--- config.mk ---
export PLATFORM = asap7
export DESIGN_NAME = instr_fetch
export DESIGN_NICKNAME = d
export VERILOG_FILES = /design/src/rtl/instr_fetch.sv
export SDC_FILE = /design/constraint.sdc
export NUM_CORES = 1
export LEC_CHECK = 0
export BUFFER_PORTS_ARGS = -buffer_cell BUFx2_ASAP7_75t_R
export CORE_ASPECT_RATIO = 0.9
export CORE_MARGIN = 2
export CORE_UTILIZATION = 40
export CORNER = WC
export CTS_CLUSTER_DIAMETER = 10
export DETAILED_ROUTE_END_ITERATION = 10
export HOLD_SLACK_MARGIN = 10.0
export PLACE_DENSITY = 0.74
export SYNTH_ARGS = -nofsm -noshare
export SYNTH_HDL_FRONTEND = slang
export SYNTH_SLANG_ARGS = --single-unit
--- constraint.sdc ---
# times in ps, capacitances in fF
create_clock -name clk -period 1070 [get_ports clk]
set_input_delay 214 -clock clk [delete_from_list [all_inputs] [get_ports clk]]
set_output_delay 214 -clock clk [all_outputs]
set_load 2 [all_outputs]
--- src/rtl/instr_fetch.sv ---
// ---------------------------------------------------------------------------
// Module: instr_fetch
//
// Purpose:
//   Instruction fetch sequencer. This is the producer side of the instruction
//   decoder interface. It owns the program counter and reads one instruction
//   byte at a time from a synchronous program memory. It presents each byte
//   on instruction/EN and holds it until the consumer acks it. It also
//   handles jump redirects, a level-sensitive halt, and PC wrap-around.
//
//   Each instruction passes through three states:
//     FETCH   : issue a read at pc (unless halted or redirected)
//     WAIT    : capture the returning byte, advance pc
//     PRESENT : hold instruction with EN=1 until ack
//   The back-to-back rate is therefore one instruction every three cycles.
//
// Parameters:
//   ADDR_W  program address width; pc wraps modulo 2**ADDR_W
//   DATA_W  instruction width ([7:4] opcode, [3:0] immediate for the decoder)
//   CNT_W   width of the retired-instruction counter
//
// Ports:
//   clk          in   1       rising-edge clock
//   rst          in   1       synchronous active-high reset
//   mem_addr     out  ADDR_W  program memory read address (equals pc)
//   mem_rd       out  1       read strobe; mem_data is valid one cycle later
//   mem_data     in   DATA_W  program memory read data
//   instruction  out  DATA_W  instruction byte to the decoder, held while EN=1
//   EN           out  1       instruction valid / decoder enable
//   ack          in   1       consumer accepts the instruction (only with EN=1)
//   jump         in   1       redirect request (with ack, or any cycle EN=0)
//   jump_addr    in   ADDR_W  redirect target
//   halt         in   1       level; blocks new fetches while high
//   pc           out  ADDR_W  address of the next byte to fetch
//   retired      out  CNT_W   number of acked instructions, wrapping
// ---------------------------------------------------------------------------
module instr_fetch #(
    parameter int ADDR_W = 8,
    parameter int DATA_W = 8,
    parameter int CNT_W  = 16
) (
    input  logic              clk,
    input  logic              rst,
    output logic [ADDR_W-1:0] mem_addr,
    output logic              mem_rd,
    input  logic [DATA_W-1:0] mem_data,
    output logic [DATA_W-1:0] instruction,
    output logic              EN,
    input  logic              ack,
    input  logic              jump,
    input  logic [ADDR_W-1:0] jump_addr,
    input  logic              halt,
    output logic [ADDR_W-1:0] pc,
    output logic [CNT_W-1:0]  retired
);

    typedef enum logic [1:0] {
        S_FETCH   = 2'd0,
        S_WAIT    = 2'd1,
        S_PRESENT = 2'd2
    } state_t;

    state_t            state_q, state_d;
    logic [ADDR_W-1:0] pc_q, pc_d;
    logic [DATA_W-1:0] instr_q, instr_d;
    logic              en_q, en_d;
    logic [CNT_W-1:0]  retired_q, retired_d;

    // State and datapath registers. Reset has priority over everything, so a
    // read that is in flight when reset hits is simply never captured.
    always_ff @(posedge clk) begin
        if (rst) begin
            state_q   <= S_FETCH;
            pc_q      <= '0;
            instr_q   <= '0;
            en_q      <= 1'b0;
            retired_q <= '0;
        end else begin
            state_q   <= state_d;
            pc_q      <= pc_d;
            instr_q   <= instr_d;
            en_q      <= en_d;
            retired_q <= retired_d;
        end
    end

    // Next-state logic and the combinational read strobe.
    // A jump in FETCH wins over both halt and the pending read: the read is
    // suppressed, and the next FETCH cycle issues it at the new pc. A jump in
    // WAIT drops the returning byte and does not apply the +1 increment.
    // In PRESENT a jump only takes effect together with ack.
    always_comb begin
        state_d   = state_q;
        pc_d      = pc_q;
        instr_d   = instr_q;
        en_d      = en_q;
        retired_d = retired_q;
        mem_rd    = 1'b0;

        unique case (state_q)
            S_FETCH: begin
                if (jump) begin
                    pc_d = jump_addr;
                end else if (!halt && !rst) begin
                    mem_rd  = 1'b1;
                    state_d = S_WAIT;
                end
            end

            S_WAIT: begin
                if (jump) begin
                    pc_d    = jump_addr;
                    state_d = S_FETCH;
                end else begin
                    instr_d = mem_data;
                    pc_d    = pc_q + ADDR_W'(1);
                    en_d    = 1'b1;
                    state_d = S_PRESENT;
                end
            end

            S_PRESENT: begin
                if (ack) begin
                    retired_d = retired_q + CNT_W'(1);
                    en_d      = 1'b0;
                    state_d   = S_FETCH;
                    if (jump) begin
                        pc_d = jump_addr;
                    end
                end
            end

            default: begin
                en_d    = 1'b0;
                state_d = S_FETCH;
            end
        endcase
    end

    // The read address always tracks pc. It only matters while mem_rd=1.
    assign mem_addr    = pc_q;
    assign pc          = pc_q;
    assign instruction = instr_q;
    assign EN          = en_q;
    assign retired     = retired_q;

endmodule
--- asap7_excerpts/config.mk ---
# Excerpt of asap7/config.mk
# A value set with ?= is a default, which the design's own settings replace.
export DONT_USE_CELLS          = *x1p*_ASAP7* *xp*_ASAP7*
export DONT_USE_CELLS          += SDF* ICG*
export IO_PLACER_H             ?= M4
export IO_PLACER_V             ?= M5
export MIN_ROUTING_LAYER       ?= M2
export MIN_CLK_ROUTING_LAYER   ?= M4
export MAX_ROUTING_LAYER       ?= M7
--- asap7_excerpts/tech.lef ---
# Excerpt of asap7/lef/asap7_tech_1x_201209.lef
LAYER M1
  TYPE ROUTING ;
  DIRECTION VERTICAL ;
  PITCH 0.036 ;
  WIDTH 0.018 ;
END M1
LAYER M2
  TYPE ROUTING ;
  DIRECTION HORIZONTAL ;
  WIDTH 0.018 ;
  PITCH 0.045 0.036 ;
END M2
LAYER M3
  TYPE ROUTING ;
  DIRECTION VERTICAL ;
  PITCH 0.036 ;
  WIDTH 0.018 ;
END M3
LAYER M4
  TYPE ROUTING ;
  DIRECTION HORIZONTAL ;
  PITCH 0.048 ;
  WIDTH 0.024 ;
END M4
LAYER M5
  TYPE ROUTING ;
  DIRECTION VERTICAL ;
  PITCH 0.048 ;
  WIDTH 0.024 ;
END M5
LAYER M6
  TYPE ROUTING ;
  DIRECTION HORIZONTAL ;
  PITCH 0.064 ;
  WIDTH 0.032 ;
END M6
LAYER M7
  TYPE ROUTING ;
  DIRECTION VERTICAL ;
  PITCH 0.064 ;
  WIDTH 0.032 ;
  TYPE ROUTING ;
  DIRECTION VERTICAL ;
END M7
# Excerpt of asap7/lef/asap7sc7p5t_28_R_1x_220121a.lef
SITE asap7sc7p5t
  CLASS CORE ;
  SIZE 0.054 BY 0.270 ;
END asap7sc7p5t
--- asap7_excerpts/setRC.tcl ---
# Excerpt of asap7/setRC.tcl
# Resistance in kohm and capacitance in fF, per um of wire. Final timing uses extracted values instead.
set_layer_rc -layer M2 -resistance 4.62311E-02 -capacitance 1.84542E-01
set_layer_rc -layer M3 -resistance 3.63251E-02 -capacitance 1.53955E-01
set_layer_rc -layer M4 -resistance 2.03083E-02 -capacitance 1.89434E-01
set_layer_rc -layer M5 -resistance 1.93005E-02 -capacitance 1.71593E-01
set_layer_rc -layer M6 -resistance 1.18619E-02 -capacitance 1.76146E-01
set_layer_rc -layer M7 -resistance 1.25311E-02 -capacitance 1.47030E-01
set_wire_rc -signal -resistance 3.23151E-02 -capacitance 1.73323E-01
set_wire_rc -clock -resistance 5.13971E-02 -capacitance 1.44549E-01
--- asap7_excerpts/cells.lib ---
/* Parts of the Liberty data used for synthesis and timing (excerpt, values as in the source).
   Cells: for some kinds of gate, the type with the most total area after synthesis of run 1. Some
   cells of the worst setup path after layout of run 1 are included. Delay tables are given for some
   arcs of that path, cut to the rows and columns near its slews and loads. Units and nominal
   conditions, the same in each file, are given once. Other cells, attributes and tables are
   omitted. */
/* asap7/lib/NLDM/asap7sc7p5t_AO_RVT_SS_nldm_211120.lib.gz */
library (asap7sc7p5t_AO_RVT_SS_nldm_211120) {
  delay_model : table_lookup;
  capacitive_load_unit (1,ff);
  leakage_power_unit : "1pW";
  time_unit : "1ps";
  voltage_unit : "1V";
  input_threshold_pct_fall : 50;
  input_threshold_pct_rise : 50;
  nom_temperature : 100;
  nom_voltage : 0.63;
  output_threshold_pct_fall : 50;
  output_threshold_pct_rise : 50;
  slew_lower_threshold_pct_fall : 10;
  slew_lower_threshold_pct_rise : 10;
  slew_upper_threshold_pct_fall : 90;
  slew_upper_threshold_pct_rise : 90;
  operating_conditions (PVT_0P63V_100C) {
    process : 1;
    temperature : 100;
    voltage : 0.63;
  }
  cell (AO21x1_ASAP7_75t_R) {
    area : 0.08748;
    leakage_power () {
      value : 1595.57;
    }
    pin (Y) {
      direction : output;
      function : "(A1 * A2) + (B)";
    }
    pin (A1) {
      direction : input;
      capacitance : 0.514506;
    }
    pin (A2) {
      direction : input;
      capacitance : 0.528252;
    }
    pin (B) {
      direction : input;
      capacitance : 0.529141;
    }
  }
}
/* asap7/lib/NLDM/asap7sc7p5t_INVBUF_RVT_SS_nldm_220122.lib.gz */
library (asap7sc7p5t_INVBUF_RVT_SS_nldm_211120) {
  lu_table_template (delay_template_7x7_x1) {
    variable_1 : input_net_transition;
    variable_2 : total_output_net_capacitance;
  }
  cell (BUFx2_ASAP7_75t_R) {
    area : 0.0729;
    leakage_power () {
      value : 1885.9;
    }
    pin (Y) {
      direction : output;
      function : "A";
      timing () {
        related_pin : "A";
        timing_sense : positive_unate;
        timing_type : combinational;
        cell_rise (delay_template_7x7_x1) {
          index_1 ("10, 20, 40");
          index_2 ("1.44, 2.88, 5.76");
          values ( \
            "26.3042, 31.6256, 41.1868", \
            "29.897, 35.1704, 44.8399", \
            "36.702, 41.9959, 51.6744" \
          );
        }
        cell_fall (delay_template_7x7_x1) {
          index_1 ("5, 10");
          index_2 ("5.76, 11.52");
          values ( \
            "40.2369, 54.6986", \
            "41.8852, 56.3616" \
          );
        }
      }
    }
    pin (A) {
      direction : input;
      capacitance : 0.5065;
    }
  }
  cell (INVx1_ASAP7_75t_R) {
    area : 0.04374;
    leakage_power () {
      value : 707.158;
    }
    pin (Y) {
      direction : output;
      function : "!A";
      timing () {
        related_pin : "A";
        timing_sense : negative_unate;
        timing_type : combinational;
        cell_rise (delay_template_7x7_x1) {
          index_1 ("40, 80, 160");
          index_2 ("0.72, 1.44");
          values ( \
            "20.1677, 26.8262", \
            "26.7299, 36.0015", \
            "35.0102, 47.861" \
          );
        }
      }
    }
    pin (A) {
      direction : input;
      capacitance : 0.578766;
    }
  }
}
/* asap7/lib/NLDM/asap7sc7p5t_SEQ_RVT_SS_nldm_220123.lib */
library (asap7sc7p5t_SEQ_RVT_SS_nldm_220123) {
  cell (DFFHQNx1_ASAP7_75t_R) {
    area : 0.2916;
    leakage_power () {
      value : 3148.24;
    }
    pin (QN) {
      direction : output;
      function : "IQN";
    }
    pin (CLK) {
      direction : input;
      capacitance : 0.446638;
    }
    pin (D) {
      direction : input;
      capacitance : 0.524726;
    }
    ff (IQN,IQNN) {
      clocked_on : "CLK";
      next_state : "!D";
    }
  }
}
/* asap7/lib/NLDM/asap7sc7p5t_SIMPLE_RVT_SS_nldm_211120.lib.gz */
library (asap7sc7p5t_SIMPLE_RVT_SS_nldm_211120) {
  lu_table_template (delay_template_7x7_x1) {
    variable_1 : input_net_transition;
    variable_2 : total_output_net_capacitance;
  }
  cell (AND5x1_ASAP7_75t_R) {
    area : 0.11664;
    pin (Y) {
      direction : output;
      function : "(A * B * C * D * E)";
      timing () {
        related_pin : "D";
        timing_sense : positive_unate;
        timing_type : combinational;
        cell_rise (delay_template_7x7_x1) {
          index_1 ("20, 40");
          index_2 ("5.76, 11.52");
          values ( \
            "94.3421, 132.114", \
            "97.9564, 135.735" \
          );
        }
      }
    }
    pin (A) {
      direction : input;
      capacitance : 0.481024;
    }
    pin (B) {
      direction : input;
      capacitance : 0.433086;
    }
    pin (C) {
      direction : input;
      capacitance : 0.431762;
    }
    pin (D) {
      direction : input;
      capacitance : 0.431474;
    }
    pin (E) {
      direction : input;
      capacitance : 0.469494;
    }
  }
}
## Word-level counts from Yosys, hierarchy flattened

Index checks and enable logic that the tools add are counted.

| storage, ports and cells | value |
|---|---|
| register bits | 35 |
| word-level logic and storage cells | 40 |
| memories kept | 0 |
| output and inout bits | 42 |
| latch bits | 0 |
| memory bits (writable) | 0 |
| bits in read-only memories | 0 |

| cells by class | value |
|---|---|
| shift-type cells | 0 |
| add/sub/neg operators | 2 |
| multipliers | 0 |
| $lt $le $gt $ge | 0 |
| muxes and demuxes | 15 |
| reduce and logical (&&, ||, !) cells | 10 |
| div/mod/pow operators | 0 |
| bitwise operators | 2 |
| equal/unequal tests | 6 |

Operators with widths:

| operator | number |
|---|---|
| 8-bit two-way mux | 3 |
| 8-bit case mux with 3 select lines | 1 |
| 16-bit by 1-bit adder with 16-bit output, second input constant | 1 |
| 8-bit by 1-bit adder with 8-bit output, second input constant | 1 |
| 2-bit two-way mux | 4 |
| 2-bit inequality test, second input constant | 4 |
| 2-bit case mux with 3 select lines | 1 |
| 2-bit AND reduction | 3 |
| 3-bit AND reduction | 2 |
| 1-bit two-way mux | 5 |
| 1-bit case mux with 3 select lines | 1 |
| 3-bit nonzero test | 1 |
| 2-bit by 1-bit == test with 1-bit output, second input constant | 1 |
| 2-bit == test, second input constant | 1 |
| 1-bit logical NOT | 2 |
| 2-bit logical NOT | 1 |
| 1-bit NOT | 2 |
| 1-bit logical AND | 1 |

## Depth between registers and ports, before layout

Gate-level depths: netlist of run 1.

| depth | value |
|---|---|
| depth after elaboration | 5 |
| mapped depth | 7 |
| mapped depth without buffers | 4 |

## Worst setup path before layout of run 1

Ideal clock, no wire load.

| timing path | value |
|---|---|
| path type | input-to-output |
| start | input rst |
| end | output mem_rd |
| stages on the path | 4 |
| setup slack | 454.4 ps |
| data required time | 856.0 ps |
| arrival | 401.6 ps |
| cells stage by stage | BUFx2 INVx1 BUFx2 AND5x1 |

| on the way | value |
|---|---|
| word-level cells in the longest chain between the ends | 5 |

RTL lines:

| element | line | text |
|---|---|---|
| start: declaration | 43 | `input logic rst,` |
| 1-bit logical NOT | 104 | `end else if (!halt && !rst) begin` |
| 1-bit logical AND | 104 |  |
| 1-bit two-way mux | 104 |  |
| 1-bit two-way mux | 102 | `if (jump) begin` |
| 1-bit two-way mux | 100 | `unique case (state_q)` |
| end: declaration | 45 | `output logic mem_rd,` |

No other way between the ends.

## Final worst setup path of run 1

Same ends and word-level chain as after synthesis.

## Use of the excerpt's cells after synthesis of run 1

Cells by type:

| library cell | number | total area (sq um) |
|---|---|---|
| DFFHQNx1 | 35 | 10.206 |
| BUFx2 | 29 | 2.114 |
| INVx1 | 43 | 1.881 |
| AO21x1 | 16 | 1.400 |
| AND5x1 | 3 | 0.350 |
| other types (26) | 106 | 11.854 |
| all cells | 232 | 27.804 |

## Cell delays on the worst setup path of the routed design of run 1

With extracted wires. A load is pins plus wire; the timer also models wire resistance, so a delay can differ from the table's value at that load.

| launch | value |
|---|---|
| path type | input-to-output |
| arrival at the input port | 214.0 ps |

Arc by arc:

| library cell | arc | edge in and out | wire delay to the input (ps) | slew at the input (ps) | load capacitance (fF) | arc delay (ps) |
|---|---|---|---|---|---|---|
| BUFx2 | A to Y | fall to fall | 0.1 | 0.2 | 8.30 | 44.4 |
| INVx1 | A to Y | fall to rise | 1.4 | 51.1 | 1.16 | 26.5 |
| AND5x1 | D to Y | rise to rise | 0.1 | 31.0 | 0.59 | 62.4 |
| BUFx2 | A to Y | rise to rise | 0.0 | 25.4 | 2.60 | 35.8 |

| end of the path | value |
|---|---|
| arrival | 385.1 ps |
| data required time | 856.0 ps |
| setup slack | 470.9 ps |

==> out/results.ini, run 1 <==
[clock_tree]
hold_buffers=0
cts-root-buf=BUFx2
htreeDepth=2
clock_latency_ps=79
cts_resized=0
cts_buffer_depth=2
clk_pin_slew_ps=49
cts_buffers=5
clock_sinks=35
cts_tree=done
postCtsSetupRepairBufs=0

[critical_path]
worstSetupStartpointType=primary input
crit_chain=BUFx2, INVx1, AND5x1, BUFx2
arrival_ps=385
crit_family=buffers and inverters
cp_num_buf_inv=3
startpoint=rst
crit_end=mem_rd
critPathSlowestCell=AND5x1
reg2regPathDepth=4
worst_path_most_repeated_cell=BUFx2
reg2reg_setup_slack_ps=558
rr_endpoint=mem_addr[3]
critPathKind=in2out
critical_path_required_ps=856
cpPeakStageDelay_ps=62
critical_path_depth=4
crit_fanout=9
endpoint_kind=output pin
reg2reg_from=state_q[0]

[global_route]
gr-total-overflow=0
m3_usage_pct=9.19
grt_pass1_wl_um=967
use_m4_pct=2.13
grt_use_m2_pct=10.4
track_usage_pct=4.90
top_usage_layer=M2
grt_pass1_vias=1967
grt_start_max_net_pins=30

[detailed_routing]
drc=0
vias=2145
wire_per_inst_um=1.89
viasPerCell=6.54
drt_pass1_iterations=3
wirelength_um=621
ant_nets=0
drt_iter0_drc=74

[logic_synthesis]
synthesis.area_um2=27.8
synth_cell_type_count=31
yosys.area_share.simple_pct=20.2
synth_comb_area_leader=compound AO/OA/AOI/OAI gates
synthFlopType=DFFHQNx1
synth.yosys.seq_area_share_pct=36.7
synthXorXnorAreaFrac_pct=1.73
synth_nets=253
synthCells=232
synthArstFlopShare_pct=0
synth_compound_area_share_pct=25.7
synth_seq_cells=35
yosys.area_share.adder_pct=0
syn_area_per_cell_um2=0.120
yosysWarnings=1

[die]
die_y_um=11.9
io_pins=63
start_util_pct=42.3
fp-row-count=28
dieWidth_um=12.8
coreArea_um2=65.7
die_area_um2=152

[sta]
hold_viol=0
grt_setup_unrepaired=false
min_period_ps=599
finClkSkew_ps=8.80
worst_pin_slew_ps=193
hold_ws_ps=91.9
slew_viol_final=0
period_share_pct=56.0
max_slew_margin_pct=39.8
setup_viol_count_final=0
timing.setup.tns_ps=0
fmax_ghz=1.67

[placed_design]
gp_congestion=0.560
dp_hpwl_um=487
port_buffers=62
place_inst=320

[finish]
fin_cells=328
layout-area-overhead-vs-synth_pct=16.5
nNetsFinal=292
layout-drive-gt1-share_pct=38.2
antenna_cells=0

[job]
max_cap_violations=0

[power_and_ir_drop]
irDropWorstVdd_v=0.000496
power.leakage_uw=0.412
power_density_nw_per_um2=1850

[worst_hold_path]
hp-class=reg2reg

[outcome]
status=completed

registers in the layout, summed over array words and instances, names as in the netlist:
name,cells
retired,16
EN,1
state_q,2
instruction,8
mem_addr,8
per-stage QoR:
step | worst slack, ps | util [%] | instance area (um2) | total power [uW]
2_1_floorplan | 454 | - | 27.8 | 40.4
3_3_place_gp | 473 | 48.1 | 31.6 | 42.4
3_5_place_dp | 470 | 48.1 | 31.6 | 42.5
4_1_cts | 471 | 49.3 | 32.4 | 60.3
5_1_grt | 466 | 49.3 | 32.4 | 61.8
6_report | 471 | 49.3 | 32.4 | 60.0
where the power goes:
| group | internal (uW) | total [uW] | leakage, uW | switching [uW] |
|---|---|---|---|---|
| logic | 4.09 | 8.83 | 0.309 | 4.44 |
| clock network | 8.43 | 18.9 | 0.0119 | 10.5 |
| registers | 31.4 | 32.2 | 0.0908 | 0.736 |
| total | 43.9 | 60.0 | 0.412 | 15.7 |
worst reg2reg max path, stage by stage (launching register included):
cell      delay, ps
DFFHQNx1        134
NOR2x1          110
NAND2x1         135
AO22x1           73
AO32x1           38
kinds of logic (layout without fill, tap and decap cells):
logic type	Yosys count	in the layout
flops	35	35
compound gates	60	60
xor+xnor	3	3
simple gates	59	59
buf+inv	75	115
cells in the final DEF (no fill, tap or decap), types with 7 or more instances in the layout:
| cell type | synthesis | routed |
|---|---|---|
| OA211x2 | 8 | 8 |
| OR3x1 | 9 | 9 |
| AND3x1 | 13 | 13 |
| AO21x1 | 16 | 16 |
| BUFx2 | 29 | 69 |
| OAI21x1 | 7 | 7 |
| DFFHQNx1 | 35 | 35 |
| INVx1 | 43 | 43 |
| OA21x2 | 7 | 7 |
per-layer routing:
metal | up-vias | wire length [um]
M7 | - | 0
M6 | 0 | 0
M5 | 0 | 43
M4 | 44 | 56
M3 | 133 | 270
M2 | 1109 | 249
M1 | 859 | -
Yosys cell counts (5+ instances only):
library cell | n | area share [%]
AOI21x1 | 5 | 2.1
OR3x1 | 9 | 2.8
OR2x2 | 6 | 1.9
AO32x1 | 6 | 2.5
BUFx2 | 29 | 7.6
NOR2x1 | 6 | 1.9
OA211x2 | 8 | 3.4
OR5x1 | 6 | 2.5
INVx1 | 43 | 6.8
OA21x2 | 7 | 2.6
OAI21x1 | 7 | 2.9
DFFHQNx1 | 35 | 37
AND2x2 | 5 | 1.6
AND3x1 | 13 | 4.1
AO21x1 | 16 | 5.0
OR4x1 | 5 | 1.8
worst min path at each step:
stage	startpoint	cells after the start	slack, ps	endpoint
after floorplan	retired[13]	1	87	retired[13]
after global placement	retired[13]	1	93	retired[13]
after detailed placement	retired[13]	1	94	retired[13]
after CTS	retired[13]	1	93	retired[13]
after global routing	retired[13]	1	97	retired[13]
final	retired[13]	1	92	retired[13]
area by class of cell:
cell class | count | area, um2
repair buffers | 64 | 4.67
fillers | 378 | 33.3
clock buffers | 7 | 0.685
well taps | 56 | 1.63
flip-flops and latches | 35 | 10.2
inverters | 43 | 1.88
clock inverters | 1 | 0.0729
multi-input cells | 122 | 13.3
Power figures use the tool's default switching activity.
==> run 2: changes to the inputs <==
Clock period 1070 ps to 595 ps, I/O delays scaled along.
==> run 2 against run 1 <==
  * Count of clock-buffer cells in the layout increased by 1
  * Sequential power up 80%
  * Critical path depth fell by 1
  * Via count rose by 0.19%
==> out/results.ini, run 2 (synthesis gave the netlist of run 1 again) <==
[outcome]
status=completed

[worst_hold_path]
hp-class=in2reg

[critical_path]
reg2regPathDepth=4  ; unchanged
arrival_ps=387  ; +2 ps
critPathKind=reg2out
rr_endpoint=mem_addr[3]
worstSetupStartpointType=flop
reg2reg_setup_slack_ps=140  ; -418 ps
crit_chain=BUFx3, AND5x1, BUFx2
cpPeakStageDelay_ps=132  ; +69 ps
critPathSlowestCell=DFFHQNx1
cp_num_buf_inv=2  ; -1
crit_fanout=18  ; +9
critical_path_required_ps=476  ; -380 ps
startpoint=state_q[1]
crit_family=flip-flops
critical_path_depth=3  ; -1
reg2reg_from=state_q[0]
crit_end=mem_rd
endpoint_kind=output pin

[detailed_routing]
route.m4.wl_um=69  ; +23%
drt_iter0_drc=68  ; -8.1%
drc=0  ; unchanged
route.m3.wl_um=272  ; +0.74%
ant_nets=0  ; unchanged
wirelength_um=619  ; -0.32%
viasPerCell=6.53  ; -0.12%
drt-m2-wl_um=237  ; -4.8%
wire_per_inst_um=1.88  ; -0.63%
drt_pass1_iterations=4  ; +1
vias=2149  ; +0.19%

[power_and_ir_drop]
p_sw_uw=27.5  ; +75%
sw_frac_of_total_pct=26.3  ; +0.20 points
power.leakage_uw=0.412  ; about the same
power_density_nw_per_um2=3220  ; +74%
irDropWorstVdd_v=0.000729  ; +47%
p_comb_share_pct=14.8  ; about the same
p_int_uw=76.6  ; +74%
clkPwrFrac_pct=29.7  ; -1.9 points
p_seq_share_pct=55.5  ; +1.8 points

[sta]
timing.setup.tns_ps=0  ; unchanged
hold_viol=0  ; unchanged
hold_ws_ps=70.9  ; -21.0 ps
slew_viol_final=0  ; unchanged
finClkSkew_ps=7.04  ; -1.76 ps
fin_ws_ps=88.8  ; -382 ps
min_period_ps=506
setup_viol_count_final=0  ; unchanged
grt_setup_unrepaired=false
max_slew_margin_pct=41.0  ; +1.2 points
fmax_ghz=1.98
worst_pin_slew_ps=189  ; -3.76 ps
period_share_pct=85.1

[die]
fp-row-count=28  ; unchanged
coreArea_um2=65.7  ; unchanged
die_area_um2=152  ; unchanged
dieWidth_um=12.8  ; unchanged
die_y_um=11.9  ; unchanged
start_util_pct=42.3  ; unchanged
io_pins=63  ; unchanged

[finish]
stdcell_area_um2=32.4  ; unchanged
final_cell_mix=BUFx2, INVx1, DFFHQNx1, AO21x1, AND3x1
largest_register_ffs=16  ; unchanged
layout-drive-gt1-share_pct=38.5  ; +0.23 points
fin_cells=329  ; +0.30%
nNetsFinal=293  ; +0.34%
layout-area-overhead-vs-synth_pct=16.5  ; unchanged
antenna_cells=0  ; unchanged
mostFrequentLayoutCell=BUFx2

[global_route]
grt_pass1_vias=1930  ; -1.9%
top_usage_layer=M2
m3_usage_pct=8.78  ; -0.41 points
track_usage_pct=4.83  ; -0.078 points
grt_start_max_net_pins=30  ; unchanged
grt_pass1_wl_um=950  ; -1.8%
grt_use_m2_pct=10.1  ; -0.29 points
gr-total-overflow=0  ; unchanged
use_m4_pct=2.52  ; +0.39 points

[clock_tree]
clk_pin_slew_ps=52  ; +3 ps
cts-root-buf=BUFx2
postCtsSetupRepairBufs=0  ; unchanged
cts_buffers=5  ; unchanged
clock_latency_ps=77  ; -2 ps
clock_sinks=35  ; unchanged
cts_tree=done
htreeDepth=2  ; unchanged
cts_buffer_depth=2  ; unchanged
hold_buffers=0  ; unchanged
cts_resized=0  ; unchanged

[placed_design]
gp_congestion=0.571  ; +2.1%
dp_hpwl_um=487  ; about the same
preCtsSetupSlack_ps=151  ; -319 ps
port_buffers=62  ; unchanged
place_area_um2=31.7  ; +0.28%
place_inst=321  ; +0.31%

[job]
max_cap_violations=0  ; unchanged

-- run 2: final cells by class --
class,instances,area (um2)
clock buffers,8,0.671
fillers,365,33.3
inverters,43,1.88
multi-input cells,122,13.3
flip-flops and latches,35,10.2
well taps,56,1.63
repair buffers,65,4.75
-- run 2: per-layer routing --
metal  part of all wire (%)  up-vias
M1                        -      861
M5                      6.3        0
M6                        0        0
M4                       11       42
M7                        0        -
M2                       38     1105
M3                       44      141
-- run 2: worst reg2reg max path, delay by kind of cell, from the launching register on --
family           cells  stage delay (ps)
AO/OA/AOI/OAI        2              109
flip-flops           1              133
AND/OR/NAND/NOR      2              194
-- run 2: worst min path at each step --
stage                           start           to  slack, ps  cells past startpoint
after floorplan           retired[13]  retired[13]         87                      1
after global placement    retired[13]  retired[13]         92                      1
after detailed placement  retired[13]  retired[13]         92                      1
after CTS                         rst  mem_addr[1]         69                      2
after global routing              rst  mem_addr[1]         65                      2
final                             rst   state_q[1]         71                      2
-- run 2: power groups by stage --
stage	Clock, uW	Sequential (uW)	Combinational, uW
after floorplan	0	59.9	12.4
after global placement	0	60.3	15.6
after detailed placement	0	60.3	15.6
after CTS	31.3	58.0	15.7
after global routing	33.5	58.1	16.4
final	31.0	58.0	15.5
-- run 2: metrics by stage --
step,total power [uW],util [%]
2_1_floorplan,72.4,-
3_3_place_gp,75.9,48.3
3_5_place_dp,76.0,48.3
4_1_cts,105,49.3
5_1_grt,108,49.3
6_report,104,49.3
==> run 3: changes to the inputs <==
Settings changed: CORE_ASPECT_RATIO 0.9 to unset.
==> run 3 against run 2 <==
  * Die area is essentially flat
  * Via count up 2.5%
  * Utilization is 0.71 points lower
  * Register-to-register slack better by 15 ps
  * First-iteration DRC count up 8.8%
  * Critical path depth decreased by 1
  * Final cell count rose by 0.91%
  * Critical path type unchanged
  * Highest routed layer unchanged
==> out/results.ini, run 3 (synthesis gave the netlist of run 1 again) <==
[clock_tree]
hold_buffers=0  ; unchanged
clk_pin_slew_ps=53  ; about the same
clock_sinks=35  ; unchanged
cts-root-buf=BUFx2
postCtsSetupRepairBufs=0  ; unchanged
cts_buffers=5  ; unchanged
cts_tree=done
htreeDepth=2  ; unchanged
cts_buffer_depth=2  ; unchanged
clock_latency_ps=77  ; about the same
cts_resized=0  ; unchanged

[die]
fp-row-count=30  ; +7.1%
start_util_pct=41.5  ; -0.76 points
die_area_um2=152  ; about the same
io_pins=63  ; unchanged
coreArea_um2=66.9  ; +1.8%
dieWidth_um=12.3  ; -3.5%
die_y_um=12.3  ; +3.6%

[critical_path]
arrival_ps=325  ; -62 ps
critPathKind=reg2out
rr_endpoint=retired[12]
worstSetupStartpointType=flop
crit_fanout=10  ; -8
reg2reg_setup_slack_ps=155  ; +15 ps
reg2regPathDepth=4  ; unchanged
critical_path_required_ps=476  ; about the same
reg2reg_from=state_q[0]
endpoint_kind=output pin

[finish]
nNetsFinal=293  ; unchanged
layout-drive-gt1-share_pct=38.2  ; -0.23 points
largest_register_ffs=16  ; unchanged
antenna_cells=0  ; unchanged
layout-area-overhead-vs-synth_pct=16.9
fin_cells=332  ; +0.91%
final_cell_mix=BUFx2, INVx1, DFFHQNx1, AO21x1, AND3x1
final_util_pct=48.6  ; -0.71 points
mostFrequentLayoutCell=BUFx2

[sta]
hold_ws_ps=72.5  ; +1.67 ps
finClkSkew_ps=7.99  ; +0.954 ps
timing.setup.tns_ps=0  ; unchanged
fmax_ghz=2.25  ; +14%
slew_viol_final=0  ; unchanged
hold_viol=0  ; unchanged
period_share_pct=74.6  ; -10 points
grt_setup_unrepaired=false
min_period_ps=444  ; -62.4 ps
worst_pin_slew_ps=193  ; +4.11 ps
setup_viol_count_final=0  ; unchanged
max_slew_margin_pct=39.7  ; -1.3 points

[placed_design]
place_inst=325  ; +1.2%
dp_hpwl_um=487  ; about the same
port_buffers=62  ; unchanged
gp_congestion=0.544  ; -4.8%

[detailed_routing]
route.m4.wl_um=53  ; -23%
drt_pass1_iterations=2  ; -2
wire_per_inst_um=1.88  ; about the same
drt-m2-wl_um=223  ; -5.9%
route.m3.wl_um=299  ; +9.9%
viasPerCell=6.64  ; +1.6%
ant_nets=0  ; unchanged
drc=0  ; unchanged
drt_iter0_drc=74  ; +8.8%
vias=2203  ; +2.5%
wirelength_um=625  ; +0.97%

[global_route]
use_m4_pct=1.95  ; -0.57 points
grt_start_max_net_pins=30  ; unchanged
grt_pass1_vias=2065  ; +7.0%
gr-total-overflow=0  ; unchanged
top_usage_layer=M3
grt_use_m2_pct=9.47  ; -0.63 points
grt_pass1_wl_um=988  ; +4.0%
m3_usage_pct=10.0  ; +1.2 points
track_usage_pct=4.94  ; +0.11 points

[job]
max_cap_violations=0  ; unchanged

[worst_hold_path]
hold_end=state_q[1]
hp-class=in2reg
min-delay-start=rst
whs_path_depth=2  ; unchanged

[power_and_ir_drop]
power_density_nw_per_um2=3260  ; +1.2%
irDropWorstVdd_v=0.000853  ; +17%
power.leakage_uw=0.413  ; +0.17%

[outcome]
status=completed

==> run 3: cell types whose count changed in the layout (fill, tap and decap cells not counted) <==
cell / delta
BUFx3: -1
BUFx10: +1
BUFx4f: -1
==> run 3: metal layers <==
metal,vias to the layer above,share of wire [%]
M1,860,-
M2,1143,36
M3,152,48
M4,48,8.5
M5,0,7.8
M6,0,0
M7,-,0
==> run 3: how the worst max path moves through the flow <==
stage / startpoint / to / slack (ps) / depth (start not counted)
6_report: state_q[0] / mem_rd / 151 / 2
5_1_grt: state_q[0] / mem_rd / 138 / 2
4_1_cts: state_q[0] / mem_rd / 149 / 2
3_5_place_dp: ack / retired[12] / 156 / 5
3_3_place_gp: ack / retired[12] / 162 / 5
2_1_floorplan: rst / mem_rd / 169 / 4
==> run 3: per-stage QoR <==
stage | area [um2] | total power (uW) | worst slack [ps]
floorplan | 27.8 | 72.4 | 169
global placement | 31.8 | 75.9 | 162
detailed placement | 31.8 | 76.1 | 156
CTS | 32.5 | 107 | 149
global route | 32.5 | 109 | 138
finish | 32.5 | 106 | 151
==> run 3: power breakdown <==
group	switching [uW]	internal [uW]
logic	7.95	7.36
clock network	17.9	14.6
registers	1.37	56.5
total	27.2	78.5
==> run 3: final cells by class <==
| type | count | area, um2 |
|---|---|---|
| Fill cell | 357 | 34.4 |
| Multi-Input combinational cell | 122 | 13.3 |
| Sequential cell | 35 | 10.2 |
| Timing Repair Buffer | 65 | 4.74 |
| Inverter | 43 | 1.88 |
| Tap cell | 60 | 1.75 |
| Clock buffer | 7 | 0.685 |
==> run 3: critical path: stages (launching register included) <==
cell,delay [ps]
DFFHQNx1,135
AND5x1,77
BUFx2,35
